This design was run with modified .lib files in place of the original ASAP7 PDK's. Gate delays, capacitances and power were changed (see the excerpt below), so these are not the results of the original ASAP7. The PDK's .lef, .gds and wire RC files are unchanged.

<file path="src/rtl/input_conditioner_if.sv">
// Raw button inputs and conditioned control outputs of input_conditioner.
// master = button/consumer side, slave = the conditioner itself.
interface input_conditioner_if;
    logic btn_mode;
    logic btn_swap;
    logic btn_sec_day;
    logic btn_min_month;
    logic btn_hour_year;
    logic display;
    logic swap_display;
    logic setup_second_day;
    logic setup_minute_month;
    logic setup_hour_year;
    logic blink_tick;
    logic blink_phase;

    modport master (
        output btn_mode, btn_swap, btn_sec_day, btn_min_month, btn_hour_year,
        input  display, swap_display, setup_second_day, setup_minute_month,
               setup_hour_year, blink_tick, blink_phase
    );

    modport slave (
        input  btn_mode, btn_swap, btn_sec_day, btn_min_month, btn_hour_year,
        output display, swap_display, setup_second_day, setup_minute_month,
               setup_hour_year, blink_tick, blink_phase
    );
endinterface

</file>
<file path="src/rtl/input_conditioner.sv">
// Synchronises/debounces five buttons into mode levels, tick-held setup requests and a blink tick.
// Optional idle auto-exit from setup mode: define INPUT_COND_TIMEOUT_EN.
module input_conditioner #(
    parameter int unsigned DEBOUNCE_CYCLES   = 1_000_000,
    parameter int unsigned BLINK_TICK_CYCLES = 12_500_000
`ifdef INPUT_COND_TIMEOUT_EN
    ,
    parameter int unsigned TIMEOUT_TICKS     = 120
`endif
) (
    input  logic               clk,
    input  logic               rst_n,
    input_conditioner_if.slave bus
);
    localparam int unsigned    NBTN       = 5;
    localparam int unsigned    B_MODE     = 0;
    localparam int unsigned    B_SWAP     = 1;
    localparam int unsigned    B_FIELD0   = 2;
    localparam int unsigned    DCW        = $clog2(DEBOUNCE_CYCLES);
    localparam int unsigned    BCW        = $clog2(BLINK_TICK_CYCLES);
    localparam logic [DCW-1:0] DB_LAST    = DCW'(DEBOUNCE_CYCLES - 1);
    localparam logic [BCW-1:0] BLINK_LAST = BCW'(BLINK_TICK_CYCLES - 1);

    logic [NBTN-1:0] w_raw;
    logic [NBTN-1:0] r_sync1;
    logic [NBTN-1:0] r_sync2;
    logic [NBTN-1:0] r_stable;
    logic [DCW-1:0]  r_db_cnt [NBTN];
    logic [NBTN-1:0] w_press;

    logic [BCW-1:0]  r_blink_cnt;
    logic            w_blink_wrap;
    logic            r_tick;
    logic            r_phase;

    logic            r_display;
    logic            r_swap;
    logic            w_display_nxt;
    logic            w_display_fall;
    logic [2:0]      r_pending;
    logic [2:0]      w_pending_nxt;
    logic            w_timeout;

    assign w_raw = {bus.btn_hour_year, bus.btn_min_month, bus.btn_sec_day,
                    bus.btn_swap, bus.btn_mode};

    always_ff @(posedge clk or negedge rst_n) begin
        if (!rst_n) begin
            r_sync1  <= '0;
            r_sync2  <= '0;
            r_stable <= '0;
            for (int unsigned i = 0; i < NBTN; i++) begin
                r_db_cnt[i] <= '0;
            end
        end else begin
            r_sync1 <= w_raw;
            r_sync2 <= r_sync1;
            for (int unsigned i = 0; i < NBTN; i++) begin
                if (r_sync2[i] == r_stable[i]) begin
                    r_db_cnt[i] <= '0;
                end else if (r_db_cnt[i] == DB_LAST) begin
                    r_stable[i] <= r_sync2[i];
                    r_db_cnt[i] <= '0;
                end else begin
                    r_db_cnt[i] <= r_db_cnt[i] + DCW'(1);
                end
            end
        end
    end

    // Press is taken from the edge that raises stable, so consumers react on that same edge.
    always_comb begin
        for (int unsigned i = 0; i < NBTN; i++) begin
            w_press[i] = r_sync2[i] & ~r_stable[i] & (r_db_cnt[i] == DB_LAST);
        end
    end

    assign w_blink_wrap = (r_blink_cnt == BLINK_LAST);

    always_ff @(posedge clk or negedge rst_n) begin
        if (!rst_n) begin
            r_blink_cnt <= '0;
            r_tick      <= 1'b0;
            r_phase     <= 1'b0;
        end else begin
            r_tick <= w_blink_wrap;
            if (w_blink_wrap) begin
                r_blink_cnt <= '0;
                r_phase     <= ~r_phase;
            end else begin
                r_blink_cnt <= r_blink_cnt + BCW'(1);
            end
        end
    end

`ifdef INPUT_COND_TIMEOUT_EN
    localparam int unsigned    ICW        = $clog2(TIMEOUT_TICKS + 1);
    localparam logic [ICW-1:0] IDLE_LIMIT = ICW'(TIMEOUT_TICKS);

    logic [ICW-1:0] r_idle;

    assign w_timeout = (r_idle == IDLE_LIMIT);

    always_ff @(posedge clk or negedge rst_n) begin
        if (!rst_n) begin
            r_idle <= '0;
        end else if (!r_display || w_timeout || (|w_press)) begin
            r_idle <= '0;
        end else if (r_tick) begin
            r_idle <= r_idle + ICW'(1);
        end
    end
`else
    assign w_timeout = 1'b0;
`endif

    // Leaving setup beats a new press; a new press beats the tick that would clear it.
    always_comb begin
        w_display_nxt = r_display ^ w_press[B_MODE];
        if (w_timeout) begin
            w_display_nxt = 1'b0;
        end
        w_display_fall = r_display & ~w_display_nxt;
        w_pending_nxt  = r_pending;
        for (int unsigned f = 0; f < 3; f++) begin
            if (w_display_fall) begin
                w_pending_nxt[f] = 1'b0;
            end else if (w_press[B_FIELD0 + f]) begin
                w_pending_nxt[f] = 1'b1;
            end else if (r_tick) begin
                w_pending_nxt[f] = 1'b0;
            end
        end
    end

    always_ff @(posedge clk or negedge rst_n) begin
        if (!rst_n) begin
            r_display <= 1'b0;
            r_swap    <= 1'b0;
            r_pending <= '0;
        end else begin
            r_display <= w_display_nxt;
            r_swap    <= r_swap ^ w_press[B_SWAP];
            r_pending <= w_pending_nxt;
        end
    end

    assign bus.display            = r_display;
    assign bus.swap_display       = r_swap;
    assign bus.setup_second_day   = ~r_pending[0];
    assign bus.setup_minute_month = ~r_pending[1];
    assign bus.setup_hour_year    = ~r_pending[2];
    assign bus.blink_tick         = r_tick;
    assign bus.blink_phase        = r_phase;
endmodule

</file>
<file path="src/flat_wrapper.sv">
// flat-port wrapper written by rule: the top's interface ports become plain ports
module input_conditioner_flat 
#(
    parameter int unsigned DEBOUNCE_CYCLES   = 1_000_000,
    parameter int unsigned BLINK_TICK_CYCLES = 12_500_000

)
  (clk, rst_n, bus_btn_mode, bus_btn_swap, bus_btn_sec_day, bus_btn_min_month, bus_btn_hour_year, bus_display, bus_swap_display, bus_setup_second_day, bus_setup_minute_month, bus_setup_hour_year, bus_blink_tick, bus_blink_phase);
  input_conditioner_if bus_i ();
  input  logic clk;
  input  logic rst_n;
  input wire logic [$bits(bus_i.btn_mode)-1:0] bus_btn_mode;
  input wire logic [$bits(bus_i.btn_swap)-1:0] bus_btn_swap;
  input wire logic [$bits(bus_i.btn_sec_day)-1:0] bus_btn_sec_day;
  input wire logic [$bits(bus_i.btn_min_month)-1:0] bus_btn_min_month;
  input wire logic [$bits(bus_i.btn_hour_year)-1:0] bus_btn_hour_year;
  output wire logic [$bits(bus_i.display)-1:0] bus_display;
  output wire logic [$bits(bus_i.swap_display)-1:0] bus_swap_display;
  output wire logic [$bits(bus_i.setup_second_day)-1:0] bus_setup_second_day;
  output wire logic [$bits(bus_i.setup_minute_month)-1:0] bus_setup_minute_month;
  output wire logic [$bits(bus_i.setup_hour_year)-1:0] bus_setup_hour_year;
  output wire logic [$bits(bus_i.blink_tick)-1:0] bus_blink_tick;
  output wire logic [$bits(bus_i.blink_phase)-1:0] bus_blink_phase;
  assign bus_i.btn_mode = bus_btn_mode;
  assign bus_i.btn_swap = bus_btn_swap;
  assign bus_i.btn_sec_day = bus_btn_sec_day;
  assign bus_i.btn_min_month = bus_btn_min_month;
  assign bus_i.btn_hour_year = bus_btn_hour_year;
  assign bus_display = bus_i.display;
  assign bus_swap_display = bus_i.swap_display;
  assign bus_setup_second_day = bus_i.setup_second_day;
  assign bus_setup_minute_month = bus_i.setup_minute_month;
  assign bus_setup_hour_year = bus_i.setup_hour_year;
  assign bus_blink_tick = bus_i.blink_tick;
  assign bus_blink_phase = bus_i.blink_phase;
  input_conditioner #(.DEBOUNCE_CYCLES(DEBOUNCE_CYCLES), .BLINK_TICK_CYCLES(BLINK_TICK_CYCLES)) u_core (.clk(clk), .rst_n(rst_n), .bus(bus_i));
endmodule
</file>
<file path="config.mk">
export PLATFORM = asap7
export DESIGN_NAME = input_conditioner_flat
export DESIGN_NICKNAME = d
export VERILOG_FILES = /design/src/rtl/input_conditioner_if.sv /design/src/rtl/input_conditioner.sv /design/src/flat_wrapper.sv
export SDC_FILE = /design/constraint.sdc
export NUM_CORES = 1
export LEC_CHECK = 0
export BUFFER_PORTS_ARGS = -buffer_cell BUFx2_ASAP7_75t_R
export CAP_MARGIN = 15
export CORE_MARGIN = 1.2
export CORE_UTILIZATION = 58
export CORNER = TC
export CTS_CLUSTER_SIZE = 24
export DETAILED_ROUTE_END_ITERATION = 10
export PLACE_DENSITY = 0.77
export SYNTH_ARGS = -nofsm -noshare
export SYNTH_HDL_FRONTEND = slang
export SYNTH_SLANG_ARGS = --single-unit
export TC_NLDM_LIB_FILES = /design/modified/asap7sc7p5t_AO_RVT_TT_nldm_211120.lib /design/modified/asap7sc7p5t_INVBUF_RVT_TT_nldm_220122.lib /design/modified/asap7sc7p5t_OA_RVT_TT_nldm_211120.lib /design/modified/asap7sc7p5t_SIMPLE_RVT_TT_nldm_211120.lib /design/modified/asap7sc7p5t_SEQ_RVT_TT_nldm_220123.lib
</file>
<file path="constraint.sdc">
# times in ps, capacitances in fF
create_clock -name clk -period 730 [get_ports clk]
set_clock_uncertainty 15 [all_clocks]
set_input_delay 146 -clock clk [delete_from_list [all_inputs] [get_ports clk]]
set_output_delay 146 -clock clk [all_outputs]
set_load 2 [all_outputs]
</file>
<file path="asap7_excerpts/config.mk">
# Some lines of asap7/config.mk
# A value set with ?= is a default, which the design's own settings replace.
export DONT_USE_CELLS          = *x1p*_ASAP7* *xp*_ASAP7*
export DONT_USE_CELLS          += SDF* ICG*
export IO_PLACER_H             ?= M4
export IO_PLACER_V             ?= M5
export PLACE_DENSITY ?= 0.60
export MIN_ROUTING_LAYER       ?= M2
export MIN_CLK_ROUTING_LAYER   ?= M4
export MAX_ROUTING_LAYER       ?= M7
</file>
<file path="asap7_excerpts/tech.lef">
# Some lines of asap7/lef/asap7_tech_1x_201209.lef
LAYER M2
  TYPE ROUTING ;
  DIRECTION HORIZONTAL ;
  WIDTH 0.018 ;
  PITCH 0.045 0.036 ;
END M2
LAYER M3
  TYPE ROUTING ;
  DIRECTION VERTICAL ;
  PITCH 0.036 ;
  WIDTH 0.018 ;
END M3
LAYER M4
  TYPE ROUTING ;
  DIRECTION HORIZONTAL ;
  PITCH 0.048 ;
  WIDTH 0.024 ;
END M4
LAYER M5
  TYPE ROUTING ;
  DIRECTION VERTICAL ;
  PITCH 0.048 ;
  WIDTH 0.024 ;
END M5
LAYER M6
  TYPE ROUTING ;
  DIRECTION HORIZONTAL ;
  PITCH 0.064 ;
  WIDTH 0.032 ;
END M6
LAYER M7
  TYPE ROUTING ;
  DIRECTION VERTICAL ;
  PITCH 0.064 ;
  WIDTH 0.032 ;
  TYPE ROUTING ;
  DIRECTION VERTICAL ;
END M7
# Some lines of asap7/lef/asap7sc7p5t_28_R_1x_220121a.lef
SITE asap7sc7p5t
  CLASS CORE ;
  SIZE 0.054 BY 0.270 ;
END asap7sc7p5t
</file>
<file path="asap7_excerpts/setRC.tcl">
# Some lines of asap7/setRC.tcl
# kohm/um and fF/um, for estimates until the routed wires are extracted.
set_layer_rc -layer M2 -resistance 4.62311E-02 -capacitance 1.84542E-01
set_layer_rc -layer M3 -resistance 3.63251E-02 -capacitance 1.53955E-01
set_layer_rc -layer M4 -resistance 2.03083E-02 -capacitance 1.89434E-01
set_layer_rc -layer M5 -resistance 1.93005E-02 -capacitance 1.71593E-01
set_layer_rc -layer M6 -resistance 1.18619E-02 -capacitance 1.76146E-01
set_layer_rc -layer M7 -resistance 1.25311E-02 -capacitance 1.47030E-01
set_wire_rc -signal -resistance 3.23151E-02 -capacitance 1.73323E-01
set_wire_rc -clock -resistance 5.13971E-02 -capacitance 1.44549E-01
</file>
<file path="asap7_excerpts/modified/cells.lib">
/* modified .lib (not the original values) */
/* An excerpt, not the whole library; the values are the modified ones that the flow read. It holds,
   for a selection of cell families, the type with the most total area after synthesis of run 1. It
   also covers part of the worst setup path after layout of run 1. Some of that path's arcs have
   their delay table, with only the index points near the path's slews and loads. Where several
   tables fit an arc's edges, the slowest sets its delay; tables that set no delay on this path are
   left out. The other tables are samples, cut to their first index points. All files have the units
   and conditions of the first. Other cells, attributes and tables are omitted. */
/* /design/modified/asap7sc7p5t_AO_RVT_TT_nldm_211120.lib (modified) */
library (asap7sc7p5t_AO_RVT_TT_nldm_211120) {
  delay_model : table_lookup;
  capacitive_load_unit (1,ff);
  leakage_power_unit : "1pW";
  time_unit : "1ps";
  voltage_unit : "1V";
  nom_voltage : 0.7;
  lu_table_template (delay_template_7x7_x1) {
    variable_1 : input_net_transition;
    variable_2 : total_output_net_capacitance;
  }
  cell (AOI21x1_ASAP7_75t_R) {
    area : 0.11664;
    leakage_power () {
      value : 161.238;
    }
    pin (Y) {
      direction : output;
      function : "(!A1 * !B) + (!A2 * !B)";
      timing () {
        related_pin : "A1";
        timing_sense : negative_unate;
        timing_type : combinational;
        cell_rise (delay_template_7x7_x1) {
          index_1 ("5, 10");
          index_2 ("0.36, 0.72");
          values ( \
            "9.29311, 11.031", \
            "10.7116, 12.4331" \
          );
        }
      }
    }
    pin (A1) {
      direction : input;
      capacitance : 0.979018;
    }
    pin (A2) {
      direction : input;
      capacitance : 0.847694;
    }
    pin (B) {
      direction : input;
      capacitance : 0.998246;
    }
  }
}
/* /design/modified/asap7sc7p5t_INVBUF_RVT_TT_nldm_220122.lib (modified) */
library (asap7sc7p5t_INVBUF_RVT_TT_nldm_211120) {
  lu_table_template (delay_template_7x7_x1) {
    variable_1 : input_net_transition;
    variable_2 : total_output_net_capacitance;
  }
  cell (BUFx2_ASAP7_75t_R) {
    area : 0.0729;
    leakage_power () {
      value : 197.818;
    }
    pin (Y) {
      direction : output;
      function : "A";
      timing () {
        related_pin : "A";
        timing_sense : positive_unate;
        timing_type : combinational;
        cell_rise (delay_template_7x7_x1) {
          index_1 ("5, 10, 20");
          index_2 ("1.44, 2.88");
          values ( \
            "21.0811, 25.2085", \
            "23.294, 27.3347", \
            "27.3155, 31.3834" \
          );
        }
      }
    }
    pin (A) {
      direction : input;
      capacitance : 0.384681;
    }
  }
  cell (INVx1_ASAP7_75t_R) {
    area : 0.04374;
    leakage_power () {
      value : 63.4369;
    }
    pin (Y) {
      direction : output;
      function : "!A";
      timing () {
        related_pin : "A";
        timing_sense : negative_unate;
        timing_type : combinational;
        cell_rise (delay_template_7x7_x1) {
          index_1 ("5, 10");
          index_2 ("0.72, 1.44");
          values ( \
            "7.59787, 10.8254", \
            "9.5693, 12.7775" \
          );
        }
      }
    }
    pin (A) {
      direction : input;
      capacitance : 0.52074;
    }
  }
}
/* /design/modified/asap7sc7p5t_OA_RVT_TT_nldm_211120.lib (modified) */
library (asap7sc7p5t_OA_RVT_TT_nldm_211120) {
  lu_table_template (delay_template_7x7_x1) {
    variable_1 : input_net_transition;
    variable_2 : total_output_net_capacitance;
  }
  cell (OAI21x1_ASAP7_75t_R) {
    area : 0.11664;
    leakage_power () {
      value : 168.102;
    }
    pin (Y) {
      direction : output;
      function : "(!A1 * !A2) + (!B)";
      timing () {
        related_pin : "A1";
        timing_sense : negative_unate;
        timing_type : combinational;
        cell_rise (delay_template_7x7_x1) {
          index_1 ("5, 10");
          index_2 ("0.72, 1.44");
          values ( \
            "10.8482, 13.8405", \
            "12.441, 15.4634" \
          );
        }
      }
    }
    pin (A1) {
      direction : input;
      capacitance : 0.878796;
    }
    pin (A2) {
      direction : input;
      capacitance : 0.752473;
    }
    pin (B) {
      direction : input;
      capacitance : 0.988045;
    }
  }
}
/* /design/modified/asap7sc7p5t_SIMPLE_RVT_TT_nldm_211120.lib (modified) */
library (asap7sc7p5t_SIMPLE_RVT_TT_nldm_211120) {
  lu_table_template (delay_template_7x7_x1) {
    variable_1 : input_net_transition;
    variable_2 : total_output_net_capacitance;
  }
  power_lut_template (power_template_7x7_x1) {
    variable_1 : input_transition_time;
    variable_2 : total_output_net_capacitance;
  }
  cell (AND2x2_ASAP7_75t_R) {
    area : 0.08748;
    pin (Y) {
      direction : output;
      function : "(A * B)";
      timing () {
        related_pin : "B";
        timing_sense : positive_unate;
        timing_type : combinational;
        cell_rise (delay_template_7x7_x1) {
          index_1 ("10, 20, 40");
          index_2 ("1.44, 2.88");
          values ( \
            "28.8275, 33.7669", \
            "33.0034, 37.9064", \
            "39.9843, 45.0071" \
          );
        }
      }
    }
    pin (A) {
      direction : input;
      capacitance : 0.372161;
    }
    pin (B) {
      direction : input;
      capacitance : 0.405268;
    }
  }
  cell (AND3x1_ASAP7_75t_R) {
    area : 0.08748;
    leakage_power () {
      value : 163.231;
    }
    pin (Y) {
      direction : output;
      function : "(A * B * C)";
      internal_power () {
        related_pin : "C";
        rise_power (power_template_7x7_x1) {
          index_1 ("5, 10, 20");
          index_2 ("0.72, 1.44");
          values ( \
            "0.105765, 0.110378", \
            "0.102287, 0.106689", \
            "0.0971594, 0.101153" \
          );
        }
      }
    }
    pin (A) {
      direction : input;
      capacitance : 0.454111;
    }
    pin (B) {
      direction : input;
      capacitance : 0.425822;
    }
    pin (C) {
      direction : input;
      capacitance : 0.425263;
    }
  }
  cell (NAND2x1_ASAP7_75t_R) {
    area : 0.08748;
    leakage_power () {
      value : 128.642;
    }
    pin (Y) {
      direction : output;
      function : "(!A) + (!B)";
      timing () {
        related_pin : "A";
        timing_sense : negative_unate;
        timing_type : combinational;
        cell_rise (delay_template_7x7_x1) {
          index_1 ("5, 10");
          index_2 ("0.72, 1.44, 2.88");
          values ( \
            "14.8393, 19.0781, 27.3456", \
            "17.2923, 21.6702, 29.9102" \
          );
        }
      }
      internal_power () {
        related_pin : "B";
        rise_power (power_template_7x7_x1) {
          index_1 ("5, 10");
          index_2 ("0.72, 1.44, 2.88");
          values ( \
            "0.180322, 0.187495, 0.193305", \
            "0.173228, 0.178848, 0.185349" \
          );
        }
      }
    }
    pin (A) {
      direction : input;
      capacitance : 0.752539;
    }
    pin (B) {
      direction : input;
      capacitance : 0.752652;
    }
  }
  cell (NOR2x1_ASAP7_75t_R) {
    area : 0.08748;
    leakage_power () {
      value : 134.583;
    }
    pin (Y) {
      direction : output;
      function : "(!A * !B)";
      timing () {
        related_pin : "A";
        timing_sense : negative_unate;
        timing_type : combinational;
        cell_rise (delay_template_7x7_x1) {
          index_1 ("5, 10");
          index_2 ("0.72, 1.44, 2.88");
          values ( \
            "11.4902, 14.9637, 21.8065", \
            "13.3517, 16.8526, 23.731" \
          );
        }
      }
    }
    pin (A) {
      direction : input;
      capacitance : 0.761034;
    }
    pin (B) {
      direction : input;
      capacitance : 0.773057;
    }
  }
  cell (OR3x1_ASAP7_75t_R) {
    area : 0.08748;
    leakage_power () {
      value : 131.386;
    }
    pin (Y) {
      direction : output;
      function : "(A) + (B) + (C)";
    }
    pin (A) {
      direction : input;
      capacitance : 0.579679;
    }
    pin (B) {
      direction : input;
      capacitance : 0.542001;
    }
    pin (C) {
      direction : input;
      capacitance : 0.542281;
    }
  }
  cell (OR5x1_ASAP7_75t_R) {
    area : 0.11664;
    pin (Y) {
      direction : output;
      function : "(A) + (B) + (C) + (D) + (E)";
      timing () {
        related_pin : "E";
        timing_sense : positive_unate;
        timing_type : combinational;
        cell_fall (delay_template_7x7_x1) {
          index_1 ("40, 80, 160");
          index_2 ("2.88, 5.76, 11.52");
          values ( \
            "91.3749, 108.45, 138.004", \
            "98.622, 115.854, 145.529", \
            "108.208, 125.84, 156.08" \
          );
        }
      }
    }
    pin (A) {
      direction : input;
      capacitance : 0.506328;
    }
    pin (B) {
      direction : input;
      capacitance : 0.460274;
    }
    pin (C) {
      direction : input;
      capacitance : 0.458646;
    }
    pin (D) {
      direction : input;
      capacitance : 0.459263;
    }
    pin (E) {
      direction : input;
      capacitance : 0.495825;
    }
  }
  cell (TIEHIx1_ASAP7_75t_R) {
    area : 0.04374;
    leakage_power () {
      value : 1.40293;
    }
    pin (H) {
      direction : output;
      function : "1";
    }
  }
  cell (XOR2x2_ASAP7_75t_R) {
    area : 0.16038;
    leakage_power () {
      value : 306.298;
    }
    pin (Y) {
      direction : output;
      function : "(A * !B) + (!A * B)";
      timing () {
        related_pin : "B";
        timing_sense : negative_unate;
        timing_type : combinational;
        when : "A";
        cell_rise (delay_template_7x7_x1) {
          index_1 ("40, 80, 160");
          index_2 ("1.44, 2.88");
          values ( \
            "51.0304, 55.5418", \
            "60.8419, 65.2738", \
            "74.8171, 79.2798" \
          );
        }
      }
    }
    pin (A) {
      direction : input;
      capacitance : 0.727461;
    }
    pin (B) {
      direction : input;
      capacitance : 0.767904;
    }
  }
}
/* /design/modified/asap7sc7p5t_SEQ_RVT_TT_nldm_220123.lib (modified) */
library (asap7sc7p5t_SEQ_RVT_TT_nldm_220123) {
  lu_table_template (delay_template_7x7) {
    variable_1 : input_net_transition;
    variable_2 : total_output_net_capacitance;
  }
  power_lut_template (passive_power_template_7x1) {
    variable_1 : input_transition_time;
  }
  cell (DFFASRHQNx1_ASAP7_75t_R) {
    area : 0.37908;
    leakage_power () {
      value : 528.056;
    }
    pin (QN) {
      direction : output;
      function : "IQN";
      timing () {
        related_pin : "CLK";
        timing_sense : non_unate;
        timing_type : rising_edge;
        cell_fall (delay_template_7x7) {
          index_1 ("10, 20, 40");
          index_2 ("2.88, 5.76");
          values ( \
            "65.4981, 78.2558", \
            "68.6909, 81.4508", \
            "74.0752, 86.8389" \
          );
        }
      }
    }
    pin (CLK) {
      direction : input;
      capacitance : 0.435125;
      internal_power () {
        when : "(!D * !RESETN * !SETN * !QN)";
        rise_power (passive_power_template_7x1) {
          index_1 ("5, 10");
          values ( \
            "0.253663, 0.250903" \
          );
        }
      }
    }
    pin (D) {
      direction : input;
      capacitance : 0.527978;
    }
    pin (RESETN) {
      direction : input;
      capacitance : 0.695403;
    }
    pin (SETN) {
      direction : input;
      capacitance : 1.01468;
    }
    ff (IQN,IQNN) {
      clear : "!SETN";
      clocked_on : "CLK";
      next_state : "!D";
      preset : "!RESETN";
    }
  }
}
</file>
# results with the modified .lib
* Word-level counts from Yosys, hierarchy flattened *
Index checks and enable logic that the tools add are counted.

cells by class
  $add $sub $neg = 6
  reductions and logical operators = 8
  equal/unequal tests = 11
  multiplexer cells = 18
  bitwise gates (word level) = 28

operators by type and width
  kind                                           count
  two-way mux 20 bit                             10
  adder 20 x 1 -> 20 bit, second input constant  5
  == test 20 bit, second input constant          5
  adder 24 x 1 -> 24 bit, second input constant  1
  == test 24 bit, second input constant          1
  two-way mux 24 bit                             1
  inverter 1 bit                                 15
  bitwise AND 1 bit                              11
  AND reduction 2 bit                            5
  nonzero test 3 bit                             3
  two-way mux 1 bit                              7
  == test 1 bit                                  5
  bitwise XOR 1 bit                              2

word-level totals
  output and inout bits = 7
  logic and storage cells = 91
  flip-flop bits (word level) = 146
  input bits = 7

* Logic depth before layout (Yosys ltp) *
Gate-level depths: netlist of run 1.

  depth in word-level cells = 7
  depth in mapped cells = 7
  depth with buffers taken out = 5

* Worst setup path after synthesis of run 1 *
No wires, ideal clock.

  path type = flip-flop to flip-flop
  start point = register u_core.r_db_cnt[40] (netlist bit)
  end point = register u_core.r_db_cnt[56] (netlist bit)
  clock period less this slack = 443.2 ps
  cell stages (with the launch flop) = 7
  setup time = 20.0 ps
  setup slack = 286.8 ps
  arrival time = 408.1 ps
  path buffers = 1
  data required time = 695.0 ps
  path through = DFFASRHQNx1 -> OR5x1 -> OR5x1 -> BUFx3 -> OR3x1 -> XOR2x2 -> AND2x2

between the ends
  longest elaborated chain between the ends = 3
  elaborated cells on any way between the ends = 4
  classes of those cells = add/sub (1); eq/ne (1); mux (2)

ends and longest elaborated chain
  what                                                      line                                              text
  start: declaration                                        input_conditioner.sv:28                           logic [DCW-1:0] r_db_cnt [NBTN];
  start signal: indexed assignment                          input_conditioner.sv:65                           r_db_cnt[i] <= r_db_cnt[i] + DCW'(1);
  adder 20 x 1 -> 20 bit or == test 20 bit (tied branches)  input_conditioner.sv:65, input_conditioner.sv:61
  two-way mux 20 bit *                                      input_conditioner.sv:61                           end else if (r_db_cnt[i] == DB_LAST) begin
  two-way mux 20 bit *                                      input_conditioner.sv:59                           if (r_sync2[i] == r_stable[i]) begin

Mark *: on every way between the ends. The rest lies on a longest branch, timed or not.
A chain may end at the register's enable or synchronous reset.

* Final worst setup path of run 1 *
Same ends and word-level chain as after synthesis.

* Cells and area after synthesis of run 1, for the excerpt's cell types *
instances and area
  cell type                      count  area (µm²)
  DFFASRHQNx1                    146    55.346
  AND3x1                         85     7.436
  NAND2x1                        63     5.511
  XOR2x2                         33     5.293
  OR3x1                          45     3.937
  OAI21x1                        30     3.499
  AND2x2                         33     2.887
  INVx1                          35     1.531
  BUFx2                          15     1.094
  AOI21x1                        9      1.050
  NOR2x1                         12     1.050
  OR5x1                          9      1.050
  TIEHIx1                        1      0.044
  types not in the excerpt (14)  101    10.760
  all cells                      617    100.485

* Slew, load and delay along the final worst setup path of run 1 *
With extracted wires. A load is pins plus wire; the timer also models wire resistance, so a delay can differ from the table's value at that load.

start of the path
  path type = flip-flop to flip-flop
  clock arrival at the launching flip-flop = 94.3 ps

arc by arc
  cell type    timing arc  edges         wire delay to the input (ps)  input slew (ps)  fanout  output load (fF)  arc delay (ps)  arrival at the output (ps)
  DFFASRHQNx1  CLK to QN   rise to fall  0.0                           18.5             5       3.45              70.6            164.9
  OR5x1        E to Y      fall to fall  0.2                           40.6             6       4.27              99.3            264.4
  OR5x1        E to Y      fall to fall  0.9                           61.8             8       5.42              110.0           375.2
  OR3x1        B to Y      fall to fall  1.0                           73.0             8       5.51              86.9            463.1
  XOR2x2       B to Y      fall to rise  0.7                           66.5             1       0.43              54.4            518.3
  AND2x2       B to Y      rise to rise  0.0                           11.2             1       0.59              26.4            544.7

at the end point
  arrival time = 544.8 ps
  data required time = 795.0 ps
  setup slack = 250.3 ps

# results with the modified .lib
==> results of run 1 <==
logic make-up after synthesis:
group / count (synthesis)
XOR/XNOR: 42
AO/OA/AOI/OAI: 48
flip-flops: 146
other: 1
buffers and inverters: 51
AND/OR/NAND/NOR: 329
where the power goes:
| group | internal, W | leakage, nW | switching, W |
|---|---|---|---|
| clock network | 0.000145 | 11.8 | 0.0000875 |
| registers | 0.000132 | 39.0 | 0.00000277 |
| logic | 0.00000510 | 67.8 | 0.0000134 |
state kept, by name, summed over array words and instances, names as in the netlist:
| name | cells |
|---|---|
| u_core.bus.blink_tick | 1 |
| u_core.r_pending | 3 |
| u_core.bus.blink_phase | 1 |
| u_core.r_db_cnt | 100 |
| u_core.r_stable | 5 |
| u_core.bus.display | 1 |
| u_core.r_sync2 | 5 |
| u_core.r_blink_cnt | 24 |
| u_core.r_sync1 | 5 |
| u_core.bus.swap_display | 1 |
layout make-up:
| type | count | area (um^2) |
|---|---|---|
| Clock inverter | 12 | 1.21 |
| Inverter | 35 | 1.53 |
| Tap cell | 96 | 2.80 |
| Fill cell | 825 | 53.9 |
| Timing Repair Buffer | 14 | 1.12 |
| Sequential cell | 146 | 55.3 |
| Clock buffer | 20 | 4.68 |
| Tie cell | 146 | 6.39 |
| Multi-Input combinational cell | 419 | 42.4 |
critical path, stage by stage (launching register included):
cell and delay, ps:
DFFASRHQNx1 71, OR5x1 99, OR5x1 110, OR3x1 87, XOR2x2 54, AND2x2 26
layer usage:
layer | wire [um] | up-vias | GRT usage, % | part of all wire [%]
M2 | 569 | 3478 | 18.1 | 38
M7 | 0 | - | 0 | 0
M3 | 808 | 285 | 16.2 | 54
M6 | 0 | 0 | 0 | 0
M5 | 23 | 0 | 1.83 | 1.5
M4 | 98 | 30 | 2.43 | 6.5
M1 | - | 2299 | - | -
worst paths after layout:
kind | slack, ps | to | cells after the start
min | 25 | u_core.r_sync2[2]$_DFF_PN0_ | 1
max in group asynchronous | 446 | u_core.r_db_cnt[66]$_DFF_PN0_ | 2
min reg2reg | 25 | u_core.r_sync2[2]$_DFF_PN0_ | 1
max reg2reg | 250 | u_core.r_db_cnt[56]$_DFF_PN0_ | 5
min in group asynchronous | 71 | u_core.r_db_cnt[10]$_DFF_PN0_ | 1
max | 250 | u_core.r_db_cnt[56]$_DFF_PN0_ | 5
placed cells by master, fill, tap and decap left out, types with 12 or more instances in the layout:
cell,netlist,routed
BUFx10,0,16
NOR2x1,12,12
AND4x1,13,13
OAI21x1,30,30
DFFASRHQNx1,146,146
NAND2x1,63,63
INVx1,35,35
OR3x1,45,45
AND2x2,33,33
XOR2x2,33,33
OR4x1,28,28
BUFx2,15,12
TIEHIx1,1,146
AND3x1,85,85
OR2x2,32,32
metrics by stage:
step / util, % / total power, W
6_report: 68.2 / 0.000387
5_1_grt: 68.2 / 0.000398
4_1_cts: 68.2 / 0.000389
3_5_place_dp: 64.7 / 0.000157
3_3_place_gp: 64.7 / 0.000156
2_1_floorplan: - / 0.000151
Yosys cell counts (all sizes together) (6+ instances only):
cell type,number
DFFASRHQN,146
OR4,29
AND2,33
NAND2,63
OAI21,30
XNOR2,9
OA211,6
OR3,45
OR5,9
NOR2,12
AOI21,9
BUF,16
AND4,13
OR2,32
INV,35
XOR2,33
AND3,87
==> flow_summary.yaml, run 1 <==
critical_path:
  criticalPathCategory: "flip-flop to flip-flop"
  cp-startpoint: "u_core.r_db_cnt[40]$_DFF_PN0_"
  timing.rr.start: "u_core.r_db_cnt[40]$_DFF_PN0_"
  worstPathArrival_ps: 545
  startpoint_type: "flip-flop"
  cp.required_ps: 795
  crit_path_end_kind: "flip-flop"
  critPathMaxFanout: 8
timing:
  fin_crit_sh_pct: 65.7
  fin_setup_tns_ps: 0
  fin_ws_ps: 250
  maxSlewViolCount: 0
  tightest_slew_ps: 221
  fmax_mhz: 2080
  min_period_ps: 480
  max-slew-margin-rel_pct: 31.0
  grt_setup_unrepaired: "no"
  hold_viol_final: 0
  hold_slack_ps: 24.9
  setup_viol: 0
routing:
  totalWireLength_mm: 1.50
  drc: 0
  drt_iter0_drc: 219
  final_antenna_net_count: 0
  vias: 6092
  wl_per_cell_um: 1.69
  first_pass_iters: 3
  vias_per_cell: 6.86
floorplan:
  dieArea_um2: 242
  core_um2: 169
  row_count: 48
  start_util_pct: 59.3
  die_h_um: 15.6
  die-width_um: 15.6
  ioPinCount: 14
place:
  dp_worst_setup_slack_ps: 250
  gp_congestion: 0.570
  postPlaceCellArea_um2: 110
  portBuffers: 13
  place_inst: 856
  dp_hpwl_mm: 1.04
global_routing:
  gr-usage-all-layers_pct: 7.87
  gr-total-overflow: 0
  grt_max_degree: 77
  grt_first_pass_wirelength_mm: 2.61
  first_global_vias: 5783
pwr:
  p_leak_nw: 119
  powerDensity_mw_per_mm2: 3350
  peakVddDrop_mv: 1.71
synth:
  synth_area_leaders: "DFFASRHQNx1, AND3x1, NAND2x1"
  yosys.area_share.simple_pct: 29.9
  synth_compound_area_share_pct: 5.62
  synth_area_um2: 100
  synth_comb_area_leader: "simple AND/OR/NAND/NOR gates"
  ys.flop_type: "DFFASRHQNx1"
  async_reset_ff_share_pct: 100
  syn_inst: 617
  yosysTopAreaCell: "DFFASRHQNx1"
  syn_area_per_cell_um2: 0.163
  seq_area_frac_synth_pct: 55.1
  yosys.area_share.adder_pct: 0
  ys_types: 27
  synth_top_area_share_pct: 55.1
  synthXorXnorAreaFrac_pct: 6.70
  ys.warnings.count: 1
  ys_ff_latch: 146
cells_and_area:
  area.growth.synth_to_final_pct: 14.9
  fin_nets: 786
  drive_gt1_share_pct: 20.7
  fin_area_um2: 115
  stdcell_count: 888
  antennaDiodeCount: 0
clock_tree:
  cts.sinks: 146
  cts_root_buf: "BUFx4"
  postCtsSetupBuffers: 0
  cts_resized: 0
  cts_buffers: 17
  cts.path.max_buffers: 2
  cts_tree: "done"
  path_clk_slew_ps: 19
  ctsHtreeMaxLevel: 4
  insertion_delay_ps: 95
  cts-hold-fix-buffers: 0
flow_run:
  drv_cap: 0
worst_hold_path:
  min_from: "u_core.r_sync1[2]$_DFF_PN0_"
  hp-class: "flip-flop to flip-flop"
status:
  status: "completed"
Power figures use the tool's default switching activity.
==> run 2: changes to the inputs <==
--- a/config.mk
+++ b/config.mk
@@ -8,7 +8,7 @@
 export BUFFER_PORTS_ARGS = -buffer_cell BUFx2_ASAP7_75t_R
 export CAP_MARGIN = 15
 export CORE_MARGIN = 1.2
-export CORE_UTILIZATION = 58
+export CORE_UTILIZATION = 56
 export CORNER = TC
 export CTS_CLUSTER_SIZE = 24
 export DETAILED_ROUTE_END_ITERATION = 10
==> constraint.sdc (replaced) <==
# times in ps, capacitances in fF
create_clock -name clk -period 390 [get_ports clk]
set_clock_uncertainty 15 [all_clocks]
set_input_delay 78 -clock clk [delete_from_list [all_inputs] [get_ports clk]]
set_output_delay 78 -clock clk [all_outputs]
set_load 2 [all_outputs]
# results with the modified .lib
==> flow_summary.yaml, run 2 (synthesis results as in run 1) <==
cells_and_area:
  stdcell_count: 967
  drive_gt1_share_pct: 28.0
  largestRegisters: "u_core.r_db_cnt: 100 flops, u_core.r_blink_cnt: 24 flops"
  final-seq-area_um2: 55.3
  regMostFlops: "u_core.r_db_cnt"
  layout_common_cells: "DFFASRHQNx1, TIEHIx1, AND3x1"
  fill_cells: 815
  multiInputGateArea_um2: 43.2
  area.growth.synth_to_final_pct: 25.5
  antennaDiodeCount: 0
  largest_register_ffs: 100
  fin_area_um2: 126
  fin_nets: 866
critical_path:
  worstPathArrival_ps: 484
  path_delay_family: "simple AND/OR/NAND/NOR gates"
  critPathMaxFanout: 5
  rr_worst_depth: 6
  crit_chain: "OR5x1, OR5x1, OR3x2, BUFx6f, OAI21x1, OA211x2"
  rr_endpoint: "u_core.r_db_cnt[57]$_DFF_PN0_"
  crit_path_end_kind: "flip-flop"
  cp.required_ps: 454
  slowest_stage: "OR5x1"
  slowest_delay_ps: 97
  startpoint_type: "flip-flop"
  criticalPathCategory: "flip-flop to flip-flop"
  ff2ff_setup_slack_ps: -31
  cp_num_buf_inv: 1
  timing.rr.start: "u_core.r_db_cnt[40]$_DFF_PN0_"
  cp_common_cell: "OR5x1"
clock_tree:
  cts_root_buf: "BUFx4"
  cts_tree: "done"
  path_clk_slew_ps: 17
  insertion_delay_ps: 96
  cts.sinks: 146
  cts.path.max_buffers: 2
  cts_buffers: 17
  ctsHtreeMaxLevel: 4
timing:
  fin_setup_tns_ps: -396
  grt_setup_unrepaired: "yes"
  max-slew-margin-rel_pct: 59.6
  fin_crit_sh_pct: 108
  maxSlewViolCount: 0
  fmax_mhz: 2380
  setup_viol: 31
  hold_viol_final: 0
  tightest_slew_ps: 129
  min_period_ps: 421
  fin_ws_ps: -30.6
place:
  dp_hpwl_mm: 1.15
  portBuffers: 13
  gp_congestion: 0.571
  place_inst: 908
  dp_worst_setup_slack_ps: -52.8
  postPlaceCellArea_um2: 117
routing:
  wl_m2_um: 600
  vias: 6476
  totalWireLength_mm: 1.68
  drc: 0
  wl_m3_um: 929
  drt_iter0_drc: 292
  wl_per_cell_um: 1.73
  final_antenna_net_count: 0
  vias_per_cell: 6.70
  first_pass_iters: 4
  dr_wl_m4_um: 116
pwr:
  powerDensity_mw_per_mm2: 5610
  peakVddDrop_mv: 3.03
  p_leak_nw: 158
  fin_total_pwr_w: 0.000707
floorplan:
  ioPinCount: 14
  start_util_pct: 56.9
  dieArea_um2: 249
  core_um2: 176
  row_count: 49
  die-width_um: 15.8
  die_h_um: 15.8
status:
  status: "complete, but fails checks"
  violations: "setup timing"
worst_hold_path:
  hp-class: "primary input to flip-flop"
  min_from: "bus_btn_mode"
  hold_end: "u_core.r_sync1[0]$_DFF_PN0_"
  whs_path_depth: 3
global_routing:
  gr-usage-all-layers_pct: 8.49
  grt_first_pass_wirelength_mm: 2.82
  gr-total-overflow: 0
  first_global_vias: 6218
  grt_max_degree: 64
flow_run:
  drv_cap: 0
[run 2: final cells by class]
type	instances	share of cell area (%)
tie	146	5.06
timing repair buffer	94	9.39
inverter	35	1.21
tap	98	2.27
sequential	146	43.9
clock inverter	6	0.347
clock buffer	23	3.64
multi-input combinational	419	34.2
[run 2: repair_timing]
| item | 4_1_cts | 5_1_grt |
|---|---|---|
| pin swaps | 27 | 27 |
| setup buffers | 9 | 9 |
| hold buffers | 12 | 1 |
| resized for setup | 4 | 9 |
| setup endpoints to repair | 39 | 40 |
| hold endpoints to repair | 22 | 15 |
| gates cloned | 0 | 0 |
[run 2: power by group]
group	internal, W	total, W	switching, W
Combinational	0.0000222	0.0000520	0.0000297
Clock	0.000255	0.000404	0.000149
Sequential	0.000248	0.000251	0.00000345
[run 2: how the worst max path moves through the flow]
stage,start,endpoint,slack [ps],depth (start not counted)
final,u_core.r_db_cnt[40]$_DFF_PN0_,u_core.r_db_cnt[57]$_DFF_PN0_,-31,6
after global routing,u_core.r_db_cnt[40]$_DFF_PN0_,u_core.r_db_cnt[57]$_DFF_PN0_,-38,6
after CTS,u_core.r_db_cnt[21]$_DFF_PN0_,u_core.r_db_cnt[34]$_DFF_PN0_,-30,6
after detailed placement,u_core.r_db_cnt[81]$_DFF_PN0_,u_core.r_db_cnt[94]$_DFF_PN0_,-53,6
after global placement,u_core.r_db_cnt[81]$_DFF_PN0_,u_core.r_db_cnt[94]$_DFF_PN0_,-44,6
after floorplan,u_core.r_db_cnt[81]$_DFF_PN0_,u_core.r_db_cnt[96]$_DFF_PN0_,-48,5
[run 2: through the flow]
stage	hold WS [ps]	util (%)
floorplan	29.6	-
global placement	30.0	66.3
detailed placement	30.2	66.3
CTS	0.0607	70.5
global route	7.49	71.5
finish	13.5	71.5
[run 2: worst register-to-register path, stage by stage, from the launching register on]
cell	delay, ps
DFFASRHQNx1	61
OR5x1	98
OR5x1	87
OR3x2	72
BUFx6f	32
OAI21x1	12
OA211x2	30
[run 2: metal layers]
metal,vias up,part of all wire [%],global-route usage [%]
M1,2456,-,-
M5,0,1.8,2.18
M3,310,55,18.4
M2,3678,36,19.1
M7,-,0,0
M4,32,6.9,1.63
M6,0,0,0
==> run 3: changes to the inputs <==
--- a/config.mk
+++ b/config.mk
@@ -12,7 +12,7 @@
 export CORNER = TC
 export CTS_CLUSTER_SIZE = 24
 export DETAILED_ROUTE_END_ITERATION = 10
-export PLACE_DENSITY = 0.77
+export PLACE_DENSITY = 0.89
 export SYNTH_ARGS = -nofsm -noshare
 export SYNTH_HDL_FRONTEND = slang
 export SYNTH_SLANG_ARGS = --single-unit
# results with the modified .lib
==> flow_summary.yaml, run 3 (synthesis results as in run 1) <==
cells_and_area:
  multiInputGateArea_um2: 42.9
  largest_register_ffs: 100
  largestRegisters: "u_core.r_db_cnt: 100 flops, u_core.r_blink_cnt: 24 flops"
  fin_area_um2: 125
  drive_gt1_share_pct: 27.3
  fin_nets: 857
  fill_cells: 717
  final-seq-area_um2: 55.3
  regMostFlops: "u_core.r_db_cnt"
  antennaDiodeCount: 0
  area.growth.synth_to_final_pct: 24.6
  layout_common_cells: "DFFASRHQNx1, TIEHIx1, AND3x1"
floorplan:
  row_count: 49
  ioPinCount: 14
  core_um2: 176
  die_h_um: 15.8
  dieArea_um2: 249
  die-width_um: 15.8
  start_util_pct: 56.9
routing:
  drc: 0
  final_antenna_net_count: 0
  first_pass_iters: 4
  drt_iter0_drc: 164
  vias_per_cell: 6.75
  totalWireLength_mm: 1.62
  wl_per_cell_um: 1.69
  vias: 6478
critical_path:
  rr_worst_depth: 5
  crit_path_end_kind: "flip-flop"
  startpoint_type: "flip-flop"
  critPathMaxFanout: 5
  ff2ff_setup_slack_ps: -20
  cp.required_ps: 451
  worstPathArrival_ps: 470
  criticalPathCategory: "flip-flop to flip-flop"
timing:
  min_period_ps: 410
  fin_ws_ps: -19.7
  max-slew-margin-rel_pct: 61.5
  grt_setup_unrepaired: "yes"
  fmax_mhz: 2440
  setup_viol: 20
  hold_viol_final: 0
  tightest_slew_ps: 123
  maxSlewViolCount: 0
  fin_crit_sh_pct: 105
  fin_setup_tns_ps: -182
clock_tree:
  cts_buffers: 17
  cts_root_buf: "BUFx4"
  cts.path.max_buffers: 2
  insertion_delay_ps: 97
  cts.sinks: 146
  ctsHtreeMaxLevel: 4
  path_clk_slew_ps: 17
  cts_tree: "done"
status:
  status: "complete, but fails checks"
  violations: "setup timing"
pwr:
  swShare_pct: 24.6
  power_frac_clock_pct: 59.0
  switching_power_w: 0.000179
  peakVddDrop_mv: 2.21
  powerDensity_mw_per_mm2: 5800
  power_frac_seq_pct: 34.6
  power.internal_w: 0.000548
  comb_power_share_pct: 6.3
  p_leak_nw: 155
place:
  portBuffers: 13
  dp_hpwl_mm: 1.11
  gp_congestion: 0.558
  postPlaceCellArea_um2: 116
worst_hold_path:
  hp-class: "primary input to flip-flop"
  whs_path_depth: 3
global_routing:
  grt_max_degree: 43
  gr-total-overflow: 0
  first_global_vias: 6039
  gr-usage-all-layers_pct: 8.35
  grt_first_pass_wirelength_mm: 2.74
flow_run:
  drv_cap: 0
==> run 3: cell types whose count changed in the layout (fill, tap and decap cells not counted) <==
cell | before | now
BUFx6f | 68 | 61
BUFx10 | 16 | 21
AND2x2 | 21 | 24
AND2x4 | 12 | 9
BUFx2 | 25 | 23
INVx3 | 6 | 4
BUFx24 | 2 | 1
NAND2x1 | 62 | 63
NAND2x2 | 1 | 0
==> run 3: worst max-delay path, cell delays in order, from the launching register on <==
cell and delay [ps]:
DFFASRHQNx1 60, OR5x1 95, OR5x1 81, OR4x1 68, XOR2x2 46, AND2x4 25
==> run 3: worst paths after layout <==
check / start / endpoint
setup / recovery: u_core.r_db_cnt[3]$_DFF_PN0_ / u_core.r_db_cnt[17]$_DFF_PN0_
hold / removal: bus_btn_mode / u_core.r_sync1[0]$_DFF_PN0_
setup reg to reg: u_core.r_db_cnt[3]$_DFF_PN0_ / u_core.r_db_cnt[17]$_DFF_PN0_
hold reg to reg: u_core.r_sync1[4]$_DFF_PN0_ / u_core.r_sync2[4]$_DFF_PN0_
max in group asynchronous: rst_n / u_core.r_blink_cnt[15]$_DFF_PN0_
min in group asynchronous: rst_n / u_core.r_db_cnt[6]$_DFF_PN0_
==> run 3: layer usage <==
layer  up-vias  routed length, um  GRT usage (%)
M1        2440                  -              -
M5           0                 27           2.34
M3         343                894           18.2
M4          29                143           2.22
M7           -                  0              0
M6           0                  0              0
M2        3666                559           18.0
==> run 3: layout make-up <==
cell class              count  area share (%)
flip-flops and latches    146            44.2
multi-input cells         419            34.3
repair buffers             85            8.53
tie cells                 146            5.10
clock buffers              27            4.13
well taps                  98            2.28
inverters                  35            1.22
clock inverters             4           0.233
==> run 3: power groups by stage <==
stage / Sequential [W] / Clock, W / Combinational (W)
5_1_grt: 0.000251 / 0.000446 / 0.0000492
4_1_cts: 0.000252 / 0.000431 / 0.0000452
2_1_floorplan: 0.000259 / 0 / 0.0000234
6_report: 0.000252 / 0.000429 / 0.0000460
3_3_place_gp: 0.000258 / 0 / 0.0000428
3_5_place_dp: 0.000258 / 0 / 0.0000431
==> run 3: timing repair <==
action | in CTS | in global routing
gates resized for setup | 2 | 7
gates cloned | 0 | 0
hold buffers | 11 | 0
endpoints found under the hold margin | 44 | 0
endpoints found under the setup margin | 30 | 39
setup buffers | 9 | 4
pin swaps | 20 | 28
==> run 3: stage by stage <==
step                utilization, %  total power, W  hold slack, ps  setup WS, ps  cells
floorplan                        -        0.000282            29.6         -47.7    762
global placement              66.0        0.000301            29.7         -28.4    905
detailed placement            66.0        0.000301            30.3         -36.9    905
CTS                           70.4        0.000728            10.7         -14.5    956
global route                  70.9        0.000746            6.93         -29.1    960
finish                        70.9        0.000726            13.6         -19.7    960
